### src/rtl/alu_issue_pkg.sv
// Shared widths, ALU function codes and writeback-entry type for the integer ALU issue path.
package alu_issue_pkg;

    localparam int LEN_WORD     = 32;
    localparam int LEN_FUNC3    = 3;
    localparam int LEN_REG_ADDR = 5;

    localparam logic [LEN_FUNC3-1:0] FUNC3_ADD = 3'b000;
    localparam logic [LEN_FUNC3-1:0] FUNC3_SL  = 3'b001;
    localparam logic [LEN_FUNC3-1:0] FUNC3_XOR = 3'b100;
    localparam logic [LEN_FUNC3-1:0] FUNC3_SR  = 3'b101;
    localparam logic [LEN_FUNC3-1:0] FUNC3_OR  = 3'b110;
    localparam logic [LEN_FUNC3-1:0] FUNC3_AND = 3'b111;

    typedef logic [LEN_WORD-1:0]     word_t;
    typedef logic [LEN_REG_ADDR-1:0] reg_addr_t;
    typedef logic [LEN_FUNC3-1:0]    func3_t;

    typedef struct packed {
        logic      valid;
        reg_addr_t addr;
        word_t     data;
    } wb_entry_t;

    // Register x0 never produces or consumes an in-flight value.
    function automatic logic addr_hit(input reg_addr_t src, input logic dst_valid,
                                      input reg_addr_t dst);
        return dst_valid && (src != '0) && (src == dst);
    endfunction

endpackage

### src/rtl/alu_issue_wb_buf.sv
// Two-entry writeback FIFO; slot 0 is always the oldest entry. Both entries are
// exposed so the issue stage can compare against pending destinations.
module alu_issue_wb_buf
    import alu_issue_pkg::*;
#(
    parameter int DEPTH_WB = 2
) (
    input  logic      clk,
    input  logic      rst,
    input  logic      push,
    input  reg_addr_t push_addr,
    input  word_t     push_data,
    input  logic      pop,
    output logic      full,
    output wb_entry_t oldest,
    output wb_entry_t newest
);

    localparam logic [1:0] FULL_COUNT = 2'(DEPTH_WB);

    logic [1:0] count_reg, count_next;
    reg_addr_t  addr_reg [2];
    reg_addr_t  addr_next [2];
    word_t      data_reg [2];
    word_t      data_next [2];
    logic [1:0] slot_valid;
    logic       pop_ok;
    logic       push_ok;
    logic       wr_idx;

    genvar gi;
    generate
        for (gi = 0; gi < 2; gi++) begin : g_slot_valid
            assign slot_valid[gi] = (count_reg > 2'(gi));
        end
    endgenerate

    always_comb begin
        pop_ok     = pop & slot_valid[0];
        push_ok    = push & ((count_reg != FULL_COUNT) | pop_ok);
        // After an optional shift, the new entry lands just past the survivors.
        wr_idx     = count_reg[0] ^ pop_ok;
        addr_next  = addr_reg;
        data_next  = data_reg;
        if (pop_ok) begin
            addr_next[0] = addr_reg[1];
            data_next[0] = data_reg[1];
        end
        if (push_ok) begin
            addr_next[wr_idx] = push_addr;
            data_next[wr_idx] = push_data;
        end
        count_next = count_reg + {1'b0, push_ok} - {1'b0, pop_ok};
    end

    always_ff @(posedge clk or posedge rst) begin
        if (rst) begin
            count_reg <= '0;
            for (int i = 0; i < 2; i++) begin
                addr_reg[i] <= '0;
                data_reg[i] <= '0;
            end
        end else begin
            count_reg <= count_next;
            for (int i = 0; i < 2; i++) begin
                addr_reg[i] <= addr_next[i];
                data_reg[i] <= data_next[i];
            end
        end
    end

    always_comb begin
        full         = (count_reg == FULL_COUNT);
        oldest.valid = slot_valid[0];
        oldest.addr  = slot_valid[0] ? addr_reg[0] : '0;
        oldest.data  = slot_valid[0] ? data_reg[0] : '0;
        newest.valid = slot_valid[0];
        newest.addr  = addr_reg[slot_valid[1]];
        newest.data  = data_reg[slot_valid[1]];
    end

endmodule

### src/rtl/alu_issue.sv
// Integer ALU issue stage: decode handshake -> EX register -> ALU -> writeback buffer.
// Define ALU_ISSUE_FWD_EN for operand forwarding; otherwise dependent ops interlock.
module alu_issue
    import alu_issue_pkg::*;
#(
    parameter int DEPTH_WB = 2
) (
    input  logic                    clk,
    input  logic                    rst,
    input  logic                    flush,
    input  logic                    in_valid,
    output logic                    in_ready,
    input  logic [LEN_FUNC3-1:0]    in_func3,
    input  logic                    in_mode_flag,
    input  logic [LEN_REG_ADDR-1:0] in_rd_addr,
    input  logic [LEN_REG_ADDR-1:0] in_rs1_addr,
    input  logic [LEN_REG_ADDR-1:0] in_rs2_addr,
    input  logic [LEN_WORD-1:0]     in_rs1_val,
    input  logic [LEN_WORD-1:0]     in_rs2_val,
    input  logic                    in_use_imm,
    input  logic [LEN_WORD-1:0]     in_imm,
    output logic [LEN_FUNC3-1:0]    alu_func3,
    output logic                    alu_mode_flag,
    output logic [LEN_WORD-1:0]     alu_rs1,
    output logic [LEN_WORD-1:0]     alu_rs2,
    input  logic [LEN_WORD-1:0]     alu_rd,
    output logic                    wb_valid,
    input  logic                    wb_ready,
    output logic [LEN_REG_ADDR-1:0] wb_addr,
    output logic [LEN_WORD-1:0]     wb_data
);

    logic      ex_valid_reg, ex_valid_next;
    func3_t    ex_func3_reg, ex_func3_next;
    logic      ex_mode_reg, ex_mode_next;
    reg_addr_t ex_rd_reg, ex_rd_next;
    word_t     ex_op1_reg, ex_op1_next;
    word_t     ex_op2_reg, ex_op2_next;

    wb_entry_t wb_oldest;
    wb_entry_t wb_newest;
    logic      wb_full;
    logic      wb_pop;
    logic      wb_push;
    logic      ex_advance;
    logic      accept;
    logic      hazard;
    word_t     op1_val;
    word_t     op2_val;

    alu_issue_wb_buf #(
        .DEPTH_WB (DEPTH_WB)
    ) u_wb_buf (
        .clk       (clk),
        .rst       (rst),
        .push      (wb_push),
        .push_addr (ex_rd_reg),
        .push_data (alu_rd),
        .pop       (wb_pop),
        .full      (wb_full),
        .oldest    (wb_oldest),
        .newest    (wb_newest)
    );

    assign wb_valid   = wb_oldest.valid;
    assign wb_addr    = wb_oldest.addr;
    assign wb_data    = wb_oldest.data;
    assign wb_pop     = wb_valid & wb_ready;
    // Results for x0 are dropped, but the op still leaves EX.
    assign ex_advance = ex_valid_reg & (!wb_full | wb_pop);
    assign wb_push    = ex_advance & !flush & (ex_rd_reg != '0);
    assign in_ready   = !rst & !flush & (!ex_valid_reg | ex_advance) & !hazard;
    assign accept     = in_valid & in_ready;

`ifdef ALU_ISSUE_FWD_EN
    // Newest producer wins: EX result, then newer WB entry, then older WB entry.
    function automatic word_t fwd_value(input reg_addr_t src, input word_t rf_val,
                                        input logic ex_v, input reg_addr_t ex_rd,
                                        input word_t ex_res, input wb_entry_t nw,
                                        input wb_entry_t od);
        if (addr_hit(src, ex_v, ex_rd))         return ex_res;
        if (addr_hit(src, nw.valid, nw.addr))   return nw.data;
        if (addr_hit(src, od.valid, od.addr))   return od.data;
        return rf_val;
    endfunction

    always_comb begin
        hazard  = 1'b0;
        op1_val = fwd_value(in_rs1_addr, in_rs1_val, ex_valid_reg, ex_rd_reg, alu_rd,
                            wb_newest, wb_oldest);
        op2_val = in_use_imm ? in_imm
                             : fwd_value(in_rs2_addr, in_rs2_val, ex_valid_reg, ex_rd_reg,
                                         alu_rd, wb_newest, wb_oldest);
    end
`else
    function automatic logic src_busy(input reg_addr_t src, input logic ex_v,
                                      input reg_addr_t ex_rd, input wb_entry_t nw,
                                      input wb_entry_t od);
        return addr_hit(src, ex_v, ex_rd) | addr_hit(src, nw.valid, nw.addr)
             | addr_hit(src, od.valid, od.addr);
    endfunction

    logic unused_fwd_data;
    assign unused_fwd_data = ^wb_newest.data;

    // Hold the op until every pending write to its sources has left the buffer.
    always_comb begin
        op1_val = in_rs1_val;
        op2_val = in_use_imm ? in_imm : in_rs2_val;
        hazard  = src_busy(in_rs1_addr, ex_valid_reg, ex_rd_reg, wb_newest, wb_oldest)
                | (!in_use_imm
                   & src_busy(in_rs2_addr, ex_valid_reg, ex_rd_reg, wb_newest, wb_oldest));
    end
`endif

    always_comb begin
        ex_valid_next = ex_valid_reg;
        ex_func3_next = ex_func3_reg;
        ex_mode_next  = ex_mode_reg;
        ex_rd_next    = ex_rd_reg;
        ex_op1_next   = ex_op1_reg;
        ex_op2_next   = ex_op2_reg;
        if (accept) begin
            ex_valid_next = 1'b1;
            ex_func3_next = in_func3;
            ex_mode_next  = in_mode_flag;
            ex_rd_next    = in_rd_addr;
            ex_op1_next   = op1_val;
            ex_op2_next   = op2_val;
        end else if (flush | ex_advance) begin
            ex_valid_next = 1'b0;
        end
    end

    always_ff @(posedge clk or posedge rst) begin
        if (rst) begin
            ex_valid_reg <= 1'b0;
            ex_func3_reg <= '0;
            ex_mode_reg  <= 1'b0;
            ex_rd_reg    <= '0;
            ex_op1_reg   <= '0;
            ex_op2_reg   <= '0;
        end else begin
            ex_valid_reg <= ex_valid_next;
            ex_func3_reg <= ex_func3_next;
            ex_mode_reg  <= ex_mode_next;
            ex_rd_reg    <= ex_rd_next;
            ex_op1_reg   <= ex_op1_next;
            ex_op2_reg   <= ex_op2_next;
        end
    end

    // The ALU sees a quiet zero operand set whenever EX is empty.
    assign alu_func3     = ex_valid_reg ? ex_func3_reg : '0;
    assign alu_mode_flag = ex_valid_reg & ex_mode_reg;
    assign alu_rs1       = ex_valid_reg ? ex_op1_reg : '0;
    assign alu_rs2       = ex_valid_reg ? ex_op2_reg : '0;

endmodule

### config.mk
export PLATFORM = asap7
export DESIGN_NAME = alu_issue
export DESIGN_NICKNAME = d
export VERILOG_FILES = /design/src/rtl/alu_issue_pkg.sv /design/src/rtl/alu_issue_wb_buf.sv /design/src/rtl/alu_issue.sv
export SDC_FILE = /design/constraint.sdc
export NUM_CORES = 1
export LEC_CHECK = 0
export ABC_AREA = 1
export BUFFER_PORTS_ARGS = -buffer_cell BUFx4_ASAP7_75t_R
export CAP_MARGIN = 20
export CORE_MARGIN = 1
export CORE_UTILIZATION = 56
export CORNER = BC
export DETAILED_ROUTE_END_ITERATION = 8
export GPL_ROUTABILITY_DRIVEN = 0
export PLACE_DENSITY = 0.83
export SLEW_MARGIN = 20
export SYNTH_ARGS = -nofsm -noshare
export SYNTH_HDL_FRONTEND = slang
export SYNTH_SLANG_ARGS = --single-unit
### constraint.sdc
# times in ps, capacitances in fF
create_clock -name clk -period 590 [get_ports clk]
set_input_delay 0 -clock clk [delete_from_list [all_inputs] [get_ports clk]]
set_output_delay 0 -clock clk [all_outputs]
set_load 0.5 [all_outputs]
==> impl_metrics.json, run 1 <==
{
  "wl_um": 3980,
  "comb_power_share_pct": 46.2,
  "yosysWarnings": 1,
  "maxCapViolations": 0,
  "period_needed_ps": 449,
  "cts-root-buf": "BUFx4",
  "power.switching_uw": 720,
  "ys_ff_latch": 150,
  "wire_per_inst_um": 1.98,
  "synth_comb_area_leader": "simple AND/OR/NAND/NOR gates",
  "critPathLaunchType": "register",
  "die_y_um": 18.1,
  "slowest_stage": "DFFASRHQNx1",
  "ys_async_sr_fraction_pct": 100,
  "p_seq_share_pct": 35.7,
  "fin_ws_ps": 141,
  "rr_worst_depth": 15,
  "cpMostUsedCell": "NAND2x1",
  "drc": 0,
  "tightest_slew_ps": 207,
  "synth_xor_area_share_pct": 2.13,
  "syn_to_final_growth_pct": 46.5,
  "grt_pass1_wl_um": 5630,
  "cp_data_arrival_time_ps": 501,
  "cts_buffer_depth": 2,
  "violations": "hold timing",
  "hold_class": "in -> reg",
  "post_cts_resized": 0,
  "crit_type": "reg -> reg",
  "rows": 59,
  "synthCells": 1086,
  "io_pins": 260,
  "p_leak_nw": 117,
  "synth_area_leaders": "DFFASRHQNx1, NOR2x1, NAND3x1",
  "regToRegStartpoint": "u_wb_buf.count_reg[1]$_DFF_PP0_",
  "die_w_um": 18.1,
  "viasPerCell": 6.34,
  "p_clk_share_pct": 18.2,
  "path_clk_slew_ps": 15,
  "cp_max_fo": 30,
  "seq_area_frac_synth_pct": 39.4,
  "drive_above_1_share_pct": 46.0,
  "peakVddDrop_v": 0.00524,
  "synth_common_cells": "INVx1, NOR2x1, DFFASRHQNx1",
  "swShare_pct": 36.4,
  "dpl_worst_slack_ps": 182,
  "cp-startpoint": "u_wb_buf.count_reg[1]$_DFF_PP0_",
  "placed_area_um2": 175,
  "hold-worst-slack_ps": -0.347,
  "drv_slew": 0,
  "power-per-cell-area_nw_per_um2": 9340,
  "rsz0062_at_grt": "false",
  "cp_top_family": "simple AND/OR/NAND/NOR gates",
  "htree_levels": 4,
  "synth.avg_cell_area_um2": 0.133,
  "instances_no_fill": 2010,
  "p_total_mw": 1.98,
  "drt_iter0_drc": 268,
  "postCtsHoldBufs": 318,
  "drt.antenna.violating_nets": 0,
  "grt_max_degree": 75,
  "final_nets": 2032,
  "gr-usage-all-layers_pct": 13.1,
  "synth_compound_area_share_pct": 16.6,
  "overflow": 0,
  "crit_buf_inv": 4,
  "first_global_vias": 11752,
  "dieArea_um2": 326,
  "setup_tns_ps": 0,
  "yosysMostFrequentCell": "INVx1",
  "setup.worst_path.end": "ex_op1_reg[16]$_DFFE_PP0P_",
  "first_pass_iters": 4,
  "min_period_over_period_pct": 76.1,
  "ys_types": 31,
  "status": "finished, violations left",
  "cts_tree": "done",
  "yosys.area_share.simple_pct": 31.6,
  "place_inst": 1546,
  "required_ps": 642,
  "synth_top_area_share_pct": 39.4,
  "rr_endpoint": "ex_op1_reg[16]$_DFFE_PP0P_",
  "end_kind": "register",
  "largest_register_ffs": 64,
  "core_um2": 255,
  "clock_sinks": 150,
  "netlist_area_um2": 144,
  "hold_viol_final": 1,
  "synth-main-ff-cell": "DFFASRHQNx1",
  "worstPathCellList": "INVx2 -> NAND2x1 -> NAND2x1 -> NOR2x1 -> NOR2x1 -> NAND2x1 -> NOR2x1 -> AOI21x1 -> AOI21x1 -> NOR2x2 -> BUFx6f -> NAND3x1 -> BUFx2 -> NAND2x1 -> BUFx2",
  "fin_util_pct": 83.1,
  "dp_hpwl_um": 2200,
  "synthAdderAreaFrac_pct": 0,
  "fin_skew_ps": 6.28,
  "max_freq_ghz": 2.23,
  "cts_setup_buffers": 0,
  "fin_area_um2": 212,
  "clk-insertion-delay-late_ps": 65,
  "crit_cells": 15,
  "antenna-diode-count": 0,
  "port_buffers": 259,
  "relSlewSlack_pct": 35.2,
  "yosys.area.top_type": "DFFASRHQNx1",
  "internal_power_mw": 1.26,
  "r2r_setup_slack_ps": 141,
  "fillers": 953,
  "numCtsBuffers": 17,
  "setup_viol": 0,
  "initial_utilization_pct": 56.7,
  "vias": 12744,
  "max_stage_delay_ps": 100
}
## per-layer routing
layer	GRT usage, %	wire, um
M3	28.3	2170
M6	0	0
M5	3.29	152
M2	27.0	1170
M4	5.53	490
M7	0	0
## worst min-delay path by stage
| stage | start | end | slack [ps] | cells past startpoint |
|---|---|---|---|---|
| 2_1_floorplan | flush | ex_valid_reg$_DFFE_PP0P_ | -5 | 1 |
| 3_3_place_gp | flush | ex_valid_reg$_DFFE_PP0P_ | 13 | 2 |
| 3_5_place_dp | flush | ex_valid_reg$_DFFE_PP0P_ | 13 | 2 |
| 4_1_cts | in_rs2_val[11] | ex_op2_reg[11]$_DFFE_PP0P_ | -27 | 4 |
| 5_1_grt | alu_rd[28] | u_wb_buf.data_reg[28]$_DFFE_PP0P_ | -2 | 6 |
| 6_report | alu_rd[28] | u_wb_buf.data_reg[28]$_DFFE_PP0P_ | -0.3 | 6 |
## logic make-up (layout without fill, tap and decap cells)
family / Yosys count / count (layout)
AOI/OAI and AO/OA: 214 / 214
other: 1 / 150
DFF: 150 / 150
and+or+nand+nor: 454 / 454
buffers and inverters: 248 / 905
xor gates and xnor gates: 19 / 19
## layout make-up
| cell class | count | area [um^2] | area share (%) |
|---|---|---|---|
| Inverter | 170 | 7.49 | 3.54 |
| Tap cell | 118 | 3.44 | 1.63 |
| Sequential cell | 150 | 56.9 | 26.9 |
| Timing Repair Buffer | 703 | 59.4 | 28.1 |
| Multi-Input combinational cell | 687 | 72.7 | 34.3 |
| Clock buffer | 20 | 3.75 | 1.77 |
| Tie cell | 150 | 6.56 | 3.10 |
| Clock inverter | 12 | 1.52 | 0.716 |
## placed cells by master, fill, tap and decap left out, types with 2 or more instances in the layout
cell,synthesis,routed
NOR2x2,2,2
DFFASRHQNx1,150,150
AO21x1,73,73
BUFx10,0,16
INVx2,1,2
NOR2x1,159,159
INVx3,0,4
XOR2x2,17,17
NAND2x1,94,94
INVx5,0,3
OA21x2,3,3
BUFx6f,2,3
NAND3x1,78,78
OR5x1,2,2
CKINVDCx5p33,0,2
TIEHIx1,1,150
AOI21x1,12,12
AND4x1,2,2
INVx4,0,4
INVx1,169,167
BUFx3,12,9
AND3x1,6,5
OAI21x1,85,85
BUFx4,2,260
AO221x1,37,37
AND2x2,110,110
AOI22x1,2,2
BUFx2,53,433
## worst min-delay path, cell delays in order
cell,delay (ps)
BUFx2,10
BUFx2,12
BUFx4,17
BUFx2,13
AO21x1,14
BUFx2,13
## power groups by stage
| stage | logic, mW | clock network (mW) | registers (mW) |
|---|---|---|---|
| floorplan | 0.621 | 0 | 0.691 |
| global placement | 0.766 | 0 | 0.706 |
| detailed placement | 0.776 | 0 | 0.709 |
| CTS | 0.880 | 0.359 | 0.702 |
| global route | 0.953 | 0.371 | 0.713 |
| finish | 0.913 | 0.359 | 0.706 |
No activity file was read; power rests on OpenSTA's default activity.
==> run 2: changes to the inputs <==
--- a/config.mk
+++ b/config.mk
@@ -9,11 +9,11 @@
 export BUFFER_PORTS_ARGS = -buffer_cell BUFx4_ASAP7_75t_R
 export CAP_MARGIN = 20
 export CORE_MARGIN = 1
-export CORE_UTILIZATION = 56
+export CORE_UTILIZATION = 50
 export CORNER = BC
 export DETAILED_ROUTE_END_ITERATION = 8
 export GPL_ROUTABILITY_DRIVEN = 0
-export PLACE_DENSITY = 0.83
+export PLACE_DENSITY = 0.79
 export SLEW_MARGIN = 20
 export SYNTH_ARGS = -nofsm -noshare
 export SYNTH_HDL_FRONTEND = slang
==> constraint.sdc (replaced) <==
# times in ps, capacitances in fF
create_clock -name clk -period 388 [get_ports clk]
set_input_delay 0 -clock clk [delete_from_list [all_inputs] [get_ports clk]]
set_output_delay 0 -clock clk [all_outputs]
set_load 0.5 [all_outputs]
==> impl_metrics.json, run 2 (synthesis gave the netlist of run 1 again) <==
{
  "rsz0062_at_grt": "false",
  "place_inst": 1559,
  "initial_utilization_pct": 50.9,
  "drt_iter0_drc": 176,
  "syn_to_final_growth_pct": 46.8,
  "drive_above_1_share_pct": 46.1,
  "cts_tree": "done",
  "peakVddDrop_v": 0.00511,
  "largest_register_ffs": 64,
  "critPathLaunchType": "register",
  "relSlewSlack_pct": -20.1,
  "gr-usage-all-layers_pct": 11.7,
  "wl_m2_um": 1200,
  "drv_slew": 55,
  "tightest_slew_ps": 384,
  "layout_commonest_cell": "BUFx2",
  "dp_hpwl_um": 2240,
  "io_pins": 260,
  "power-per-cell-area_nw_per_um2": 14000,
  "cts-root-buf": "BUFx4",
  "rows": 62,
  "cp_max_fo": 16,
  "required_ps": 388,
  "setup_viol": 0,
  "clock_sinks": 150,
  "crit_type": "reg -> out",
  "grt_pass1_wl_um": 5540,
  "path_clk_slew_ps": 12,
  "wire_per_inst_um": 1.81,
  "status": "finished, violations left",
  "hold-worst-slack_ps": -0.796,
  "p_leak_nw": 118,
  "postCtsHoldBufs": 319,
  "cts_setup_buffers": 0,
  "max_freq_ghz": 2.68,
  "dr.max_layer_used": "M5",
  "violations": "hold timing, slew limit",
  "final_cell_mix": "BUFx2, BUFx4, INVx1",
  "numCtsBuffers": 17,
  "final_nets": 2038,
  "setup_tns_ps": 0,
  "antenna-diode-count": 0,
  "first_global_vias": 11541,
  "fin_skew_ps": 3.66,
  "wl_m3_um": 1850,
  "period_needed_ps": 373,
  "wl_um": 3660,
  "overflow": 0,
  "end_kind": "primary output",
  "hold_class": "in -> async",
  "htree_levels": 4,
  "clk-insertion-delay-late_ps": 63,
  "instances_no_fill": 2019,
  "drt.antenna.violating_nets": 0,
  "core_um2": 284,
  "viasPerCell": 6.14,
  "maxCapViolations": 0,
  "die_w_um": 19.0,
  "fillers": 1273,
  "min_period_over_period_pct": 96.2,
  "cp_data_arrival_time_ps": 373,
  "route.m4.wl_um": 471,
  "cts_buffer_depth": 2,
  "hold_viol_final": 2,
  "first_pass_iters": 2,
  "die_y_um": 19.0,
  "drc": 0,
  "vias": 12399,
  "grt_max_degree": 130,
  "port_buffers": 259,
  "post_cts_resized": 0,
  "dieArea_um2": 361
}
[run 2: through the flow]
stage          instance area (um^2)  hold WS (ps)  utilization [%]  total power [mW]  worst slack, ps
2_1_floorplan                   151         -4.89                -              1.99             76.6
3_3_place_gp                    176          12.9             61.9              2.24             75.3
3_5_place_dp                    176          12.8             61.9              2.26             70.4
4_1_cts                         204         -29.2             71.9              2.95             21.2
5_1_grt                         212          1.64             74.7              3.08             2.51
6_report                        212        -0.796             74.7              2.98             14.7
[run 2: worst max-delay path, cell delays in order (launching register included)]
cell and delay (ps):
DFFASRHQNx1 57, BUFx3 34, NAND2x1 22, NAND2x1 15
NOR2x1 11, NOR2x1 11, NAND2x1 15, NOR2x1 12
AOI21x1 11, AOI21x1 11, NOR2x2 37, BUFx6f 32
BUFx4 24
[run 2: where the power goes]
| part | total [mW] | switching [mW] | internal [mW] |
|---|---|---|---|
| combinational | 1.38 | 0.630 | 0.753 |
| sequential | 1.06 | 0.184 | 0.876 |
| clock | 0.538 | 0.244 | 0.294 |
[run 2: area by class of cell]
cell class	instances	area [um^2]	area share [%]
repair buffers	709	60.0	28.3
clock buffers	19	3.83	1.81
inverters	170	7.49	3.53
flip-flops and latches	150	56.9	26.8
multi-input cells	687	72.7	34.2
tie cells	150	6.56	3.09
well taps	124	3.62	1.70
clock inverters	10	1.09	0.515
[run 2: layer usage]
| metal | up-vias | GRT usage [%] |
|---|---|---|
| M1 | 4848 | - |
| M2 | 6591 | 24.2 |
| M3 | 822 | 24.4 |
| M4 | 138 | 5.69 |
| M5 | 0 | 3.04 |
| M6 | 0 | 0 |
| M7 | - | 0 |
[run 2: worst paths after layout]
path / slack, ps / from / depth (start not counted) / end
max: 15 / u_wb_buf.count_reg[1]$_DFF_PP0_ / 12 / in_ready
min: -0.8 / rst / 6 / ex_op1_reg[30]$_DFFE_PP0P_
max reg2reg: 30 / u_wb_buf.count_reg[1]$_DFF_PP0_ / 15 / ex_op1_reg[20]$_DFFE_PP0P_
min reg2reg: 49 / ex_op2_reg[24]$_DFFE_PP0P_ / 3 / ex_op2_reg[24]$_DFFE_PP0P_
max in group asynchronous: 259 / rst / 6 / ex_op1_reg[29]$_DFFE_PP0P_
min in group clk: 3 / in_rs1_val[14] / 7 / ex_op1_reg[14]$_DFFE_PP0P_
==> run 3: changes to the inputs <==
--- a/config.mk
+++ b/config.mk
@@ -9,11 +9,11 @@
 export BUFFER_PORTS_ARGS = -buffer_cell BUFx4_ASAP7_75t_R
 export CAP_MARGIN = 20
 export CORE_MARGIN = 1
-export CORE_UTILIZATION = 50
+export CORE_UTILIZATION = 25
 export CORNER = BC
 export DETAILED_ROUTE_END_ITERATION = 8
 export GPL_ROUTABILITY_DRIVEN = 0
-export PLACE_DENSITY = 0.79
+export PLACE_DENSITY_LB_ADDON = 0.12
 export SLEW_MARGIN = 20
 export SYNTH_ARGS = -nofsm -noshare
 export SYNTH_HDL_FRONTEND = slang
==> impl_metrics.json, run 3 (synthesis gave the netlist of run 1 again) <==
{
  "initial_utilization_pct": 25.4,
  "hold_viol_final": 0,
  "required_ps": 388,
  "p_clk_share_pct": 23.9,
  "first_global_vias": 11583,
  "setup_viol": 0,
  "wire_per_inst_um": 1.91,
  "gr-usage-all-layers_pct": 7.41,
  "viasPerCell": 5.77,
  "cp_data_arrival_time_ps": 366,
  "vias": 12443,
  "clk-insertion-delay-late_ps": 75,
  "cp_max_fo": 35,
  "min_period_over_period_pct": 94.4,
  "p_leak_nw": 124,
  "antenna-diode-count": 0,
  "cts_tree": "done",
  "status": "finished, final reports clean",
  "final_nets": 2121,
  "largest_register_ffs": 64,
  "dp_hpwl_um": 2660,
  "r2r_setup_slack_ps": 48,
  "regToRegStartpoint": "u_wb_buf.count_reg[0]$_DFF_PP0_",
  "grt_pass1_wl_um": 6230,
  "drv_slew": 0,
  "die_w_um": 26.0,
  "max_stage_delay_ps": 64,
  "rr_worst_depth": 11,
  "power-per-cell-area_nw_per_um2": 14700,
  "hold_class": "in -> async",
  "p_seq_share_pct": 32.4,
  "crit_type": "reg -> out",
  "dpl_worst_slack_ps": 59.9,
  "period_needed_ps": 366,
  "dieArea_um2": 678,
  "fin_ws_ps": 21.6,
  "drt.antenna.violating_nets": 0,
  "peakVddDrop_v": 0.00407,
  "final_cell_mix": "BUFx2, BUFx4, INVx1",
  "path_clk_slew_ps": 11,
  "syn_to_final_growth_pct": 53.9,
  "tightest_slew_ps": 198,
  "fin_skew_ps": 20.5,
  "grt_max_degree": 86,
  "layout_commonest_cell": "BUFx2",
  "cp_top_family": "buffers and inverters",
  "maxCapViolations": 0,
  "critPathLaunchType": "register",
  "drt_iter0_drc": 123,
  "port_buffers": 259,
  "max_freq_ghz": 2.73,
  "fillers": 2991,
  "rsz0062_at_grt": "false",
  "setup_tns_ps": 0,
  "slowest_stage": "DFFASRHQNx1",
  "relSlewSlack_pct": 38.3,
  "internal_power_mw": 2.16,
  "drive_above_1_share_pct": 48.5,
  "clock_sinks": 150,
  "p_total_mw": 3.27,
  "cts-root-buf": "BUFx8",
  "core_um2": 570,
  "htree_levels": 4,
  "worstPathCellList": "AND2x2 -> BUFx3 -> AOI21x1 -> AOI21x1 -> AOI21x1 -> NOR2x2 -> BUFx6f -> BUFx4",
  "rows": 88,
  "first_pass_iters": 4,
  "comb_power_share_pct": 43.7,
  "rr_endpoint": "ex_op1_reg[16]$_DFFE_PP0P_",
  "numCtsBuffers": 17,
  "wl_um": 4130,
  "post_cts_resized": 0,
  "io_pins": 260,
  "overflow": 0,
  "end_kind": "primary output",
  "fin_area_um2": 222,
  "crit_buf_inv": 3,
  "cpMostUsedCell": "AOI21x1",
  "die_y_um": 26.0,
  "placed_area_um2": 178,
  "cts_buffer_depth": 2,
  "power.switching_mw": 1.11,
  "drc": 0,
  "swShare_pct": 34.0
}
[run 3: cell type report]
| class | instances | area [um^2] | area share [%] |
|---|---|---|---|
| multi-input combinational | 687 | 72.7 | 32.7 |
| tie | 150 | 6.56 | 2.95 |
| clock buffer | 24 | 6.44 | 2.90 |
| clock inverter | 8 | 0.933 | 0.420 |
| timing repair buffer | 792 | 66.3 | 29.8 |
| tap | 176 | 5.13 | 2.31 |
| inverter | 170 | 7.49 | 3.37 |
| sequential | 150 | 56.9 | 25.6 |
[run 3: timing repair]
item / CTS / global route
setup endpoints to repair: 0 / 1
hold buffers: 332 / 178
endpoints found under the hold margin: 261 / 84
setup buffers: 0 / 1
[run 3: power by group through the flow]
| stage | combinational (mW) | sequential, mW | clock (mW) |
|---|---|---|---|
| 6_report | 1.43 | 1.06 | 0.780 |
| 4_1_cts | 1.37 | 1.06 | 0.789 |
| 3_3_place_gp | 1.21 | 1.07 | 0 |
| 2_1_floorplan | 0.944 | 1.05 | 0 |
| 5_1_grt | 1.51 | 1.07 | 0.817 |
| 3_5_place_dp | 1.21 | 1.07 | 0 |
[run 3: worst register-to-register path, delay by kind of cell (launching register included)]
kind / cells / stage delay, ps
AO/OA/AOI/OAI: 3 / 66
buffers and inverters: 4 / 111
flip-flops: 1 / 64
AND/OR/NAND/NOR: 4 / 107
[run 3: routing by layer]
| layer | global-route usage (%) | wire (um) | vias to the layer above |
|---|---|---|---|
| M7 | 0 | 0 | - |
| M6 | 0 | 0 | 0 |
| M5 | 2.08 | 135 | 0 |
| M4 | 3.35 | 337 | 127 |
| M3 | 14.3 | 1970 | 504 |
| M2 | 16.6 | 1690 | 6793 |
| M1 | - | - | 5019 |
[run 3: worst max path at each step]
stage | startpoint | to | depth (start not counted)
after detailed placement | u_wb_buf.count_reg[1]$_DFF_PP0_ | ex_op1_reg[17]$_DFFE_PP0P_ | 9
final | u_wb_buf.count_reg[0]$_DFF_PP0_ | in_ready | 8
after global routing | u_wb_buf.count_reg[0]$_DFF_PP0_ | in_ready | 8
after CTS | u_wb_buf.count_reg[1]$_DFF_PP0_ | in_ready | 8
after global placement | u_wb_buf.count_reg[1]$_DFF_PP0_ | ex_op1_reg[11]$_DFFE_PP0P_ | 13
after floorplan | rst | ex_op2_reg[29]$_DFFE_PP0P_ | 10
[run 3: metrics by stage]
step                util (%)  instances  hold slack (ps)
finish                  39.0       2157             1.62
global route            39.0       2157            0.155
CTS                     36.7       1978            -29.9
detailed placement      31.2       1614             14.2
global placement        31.2       1614             14.0
floorplan                  -       1235            -4.89
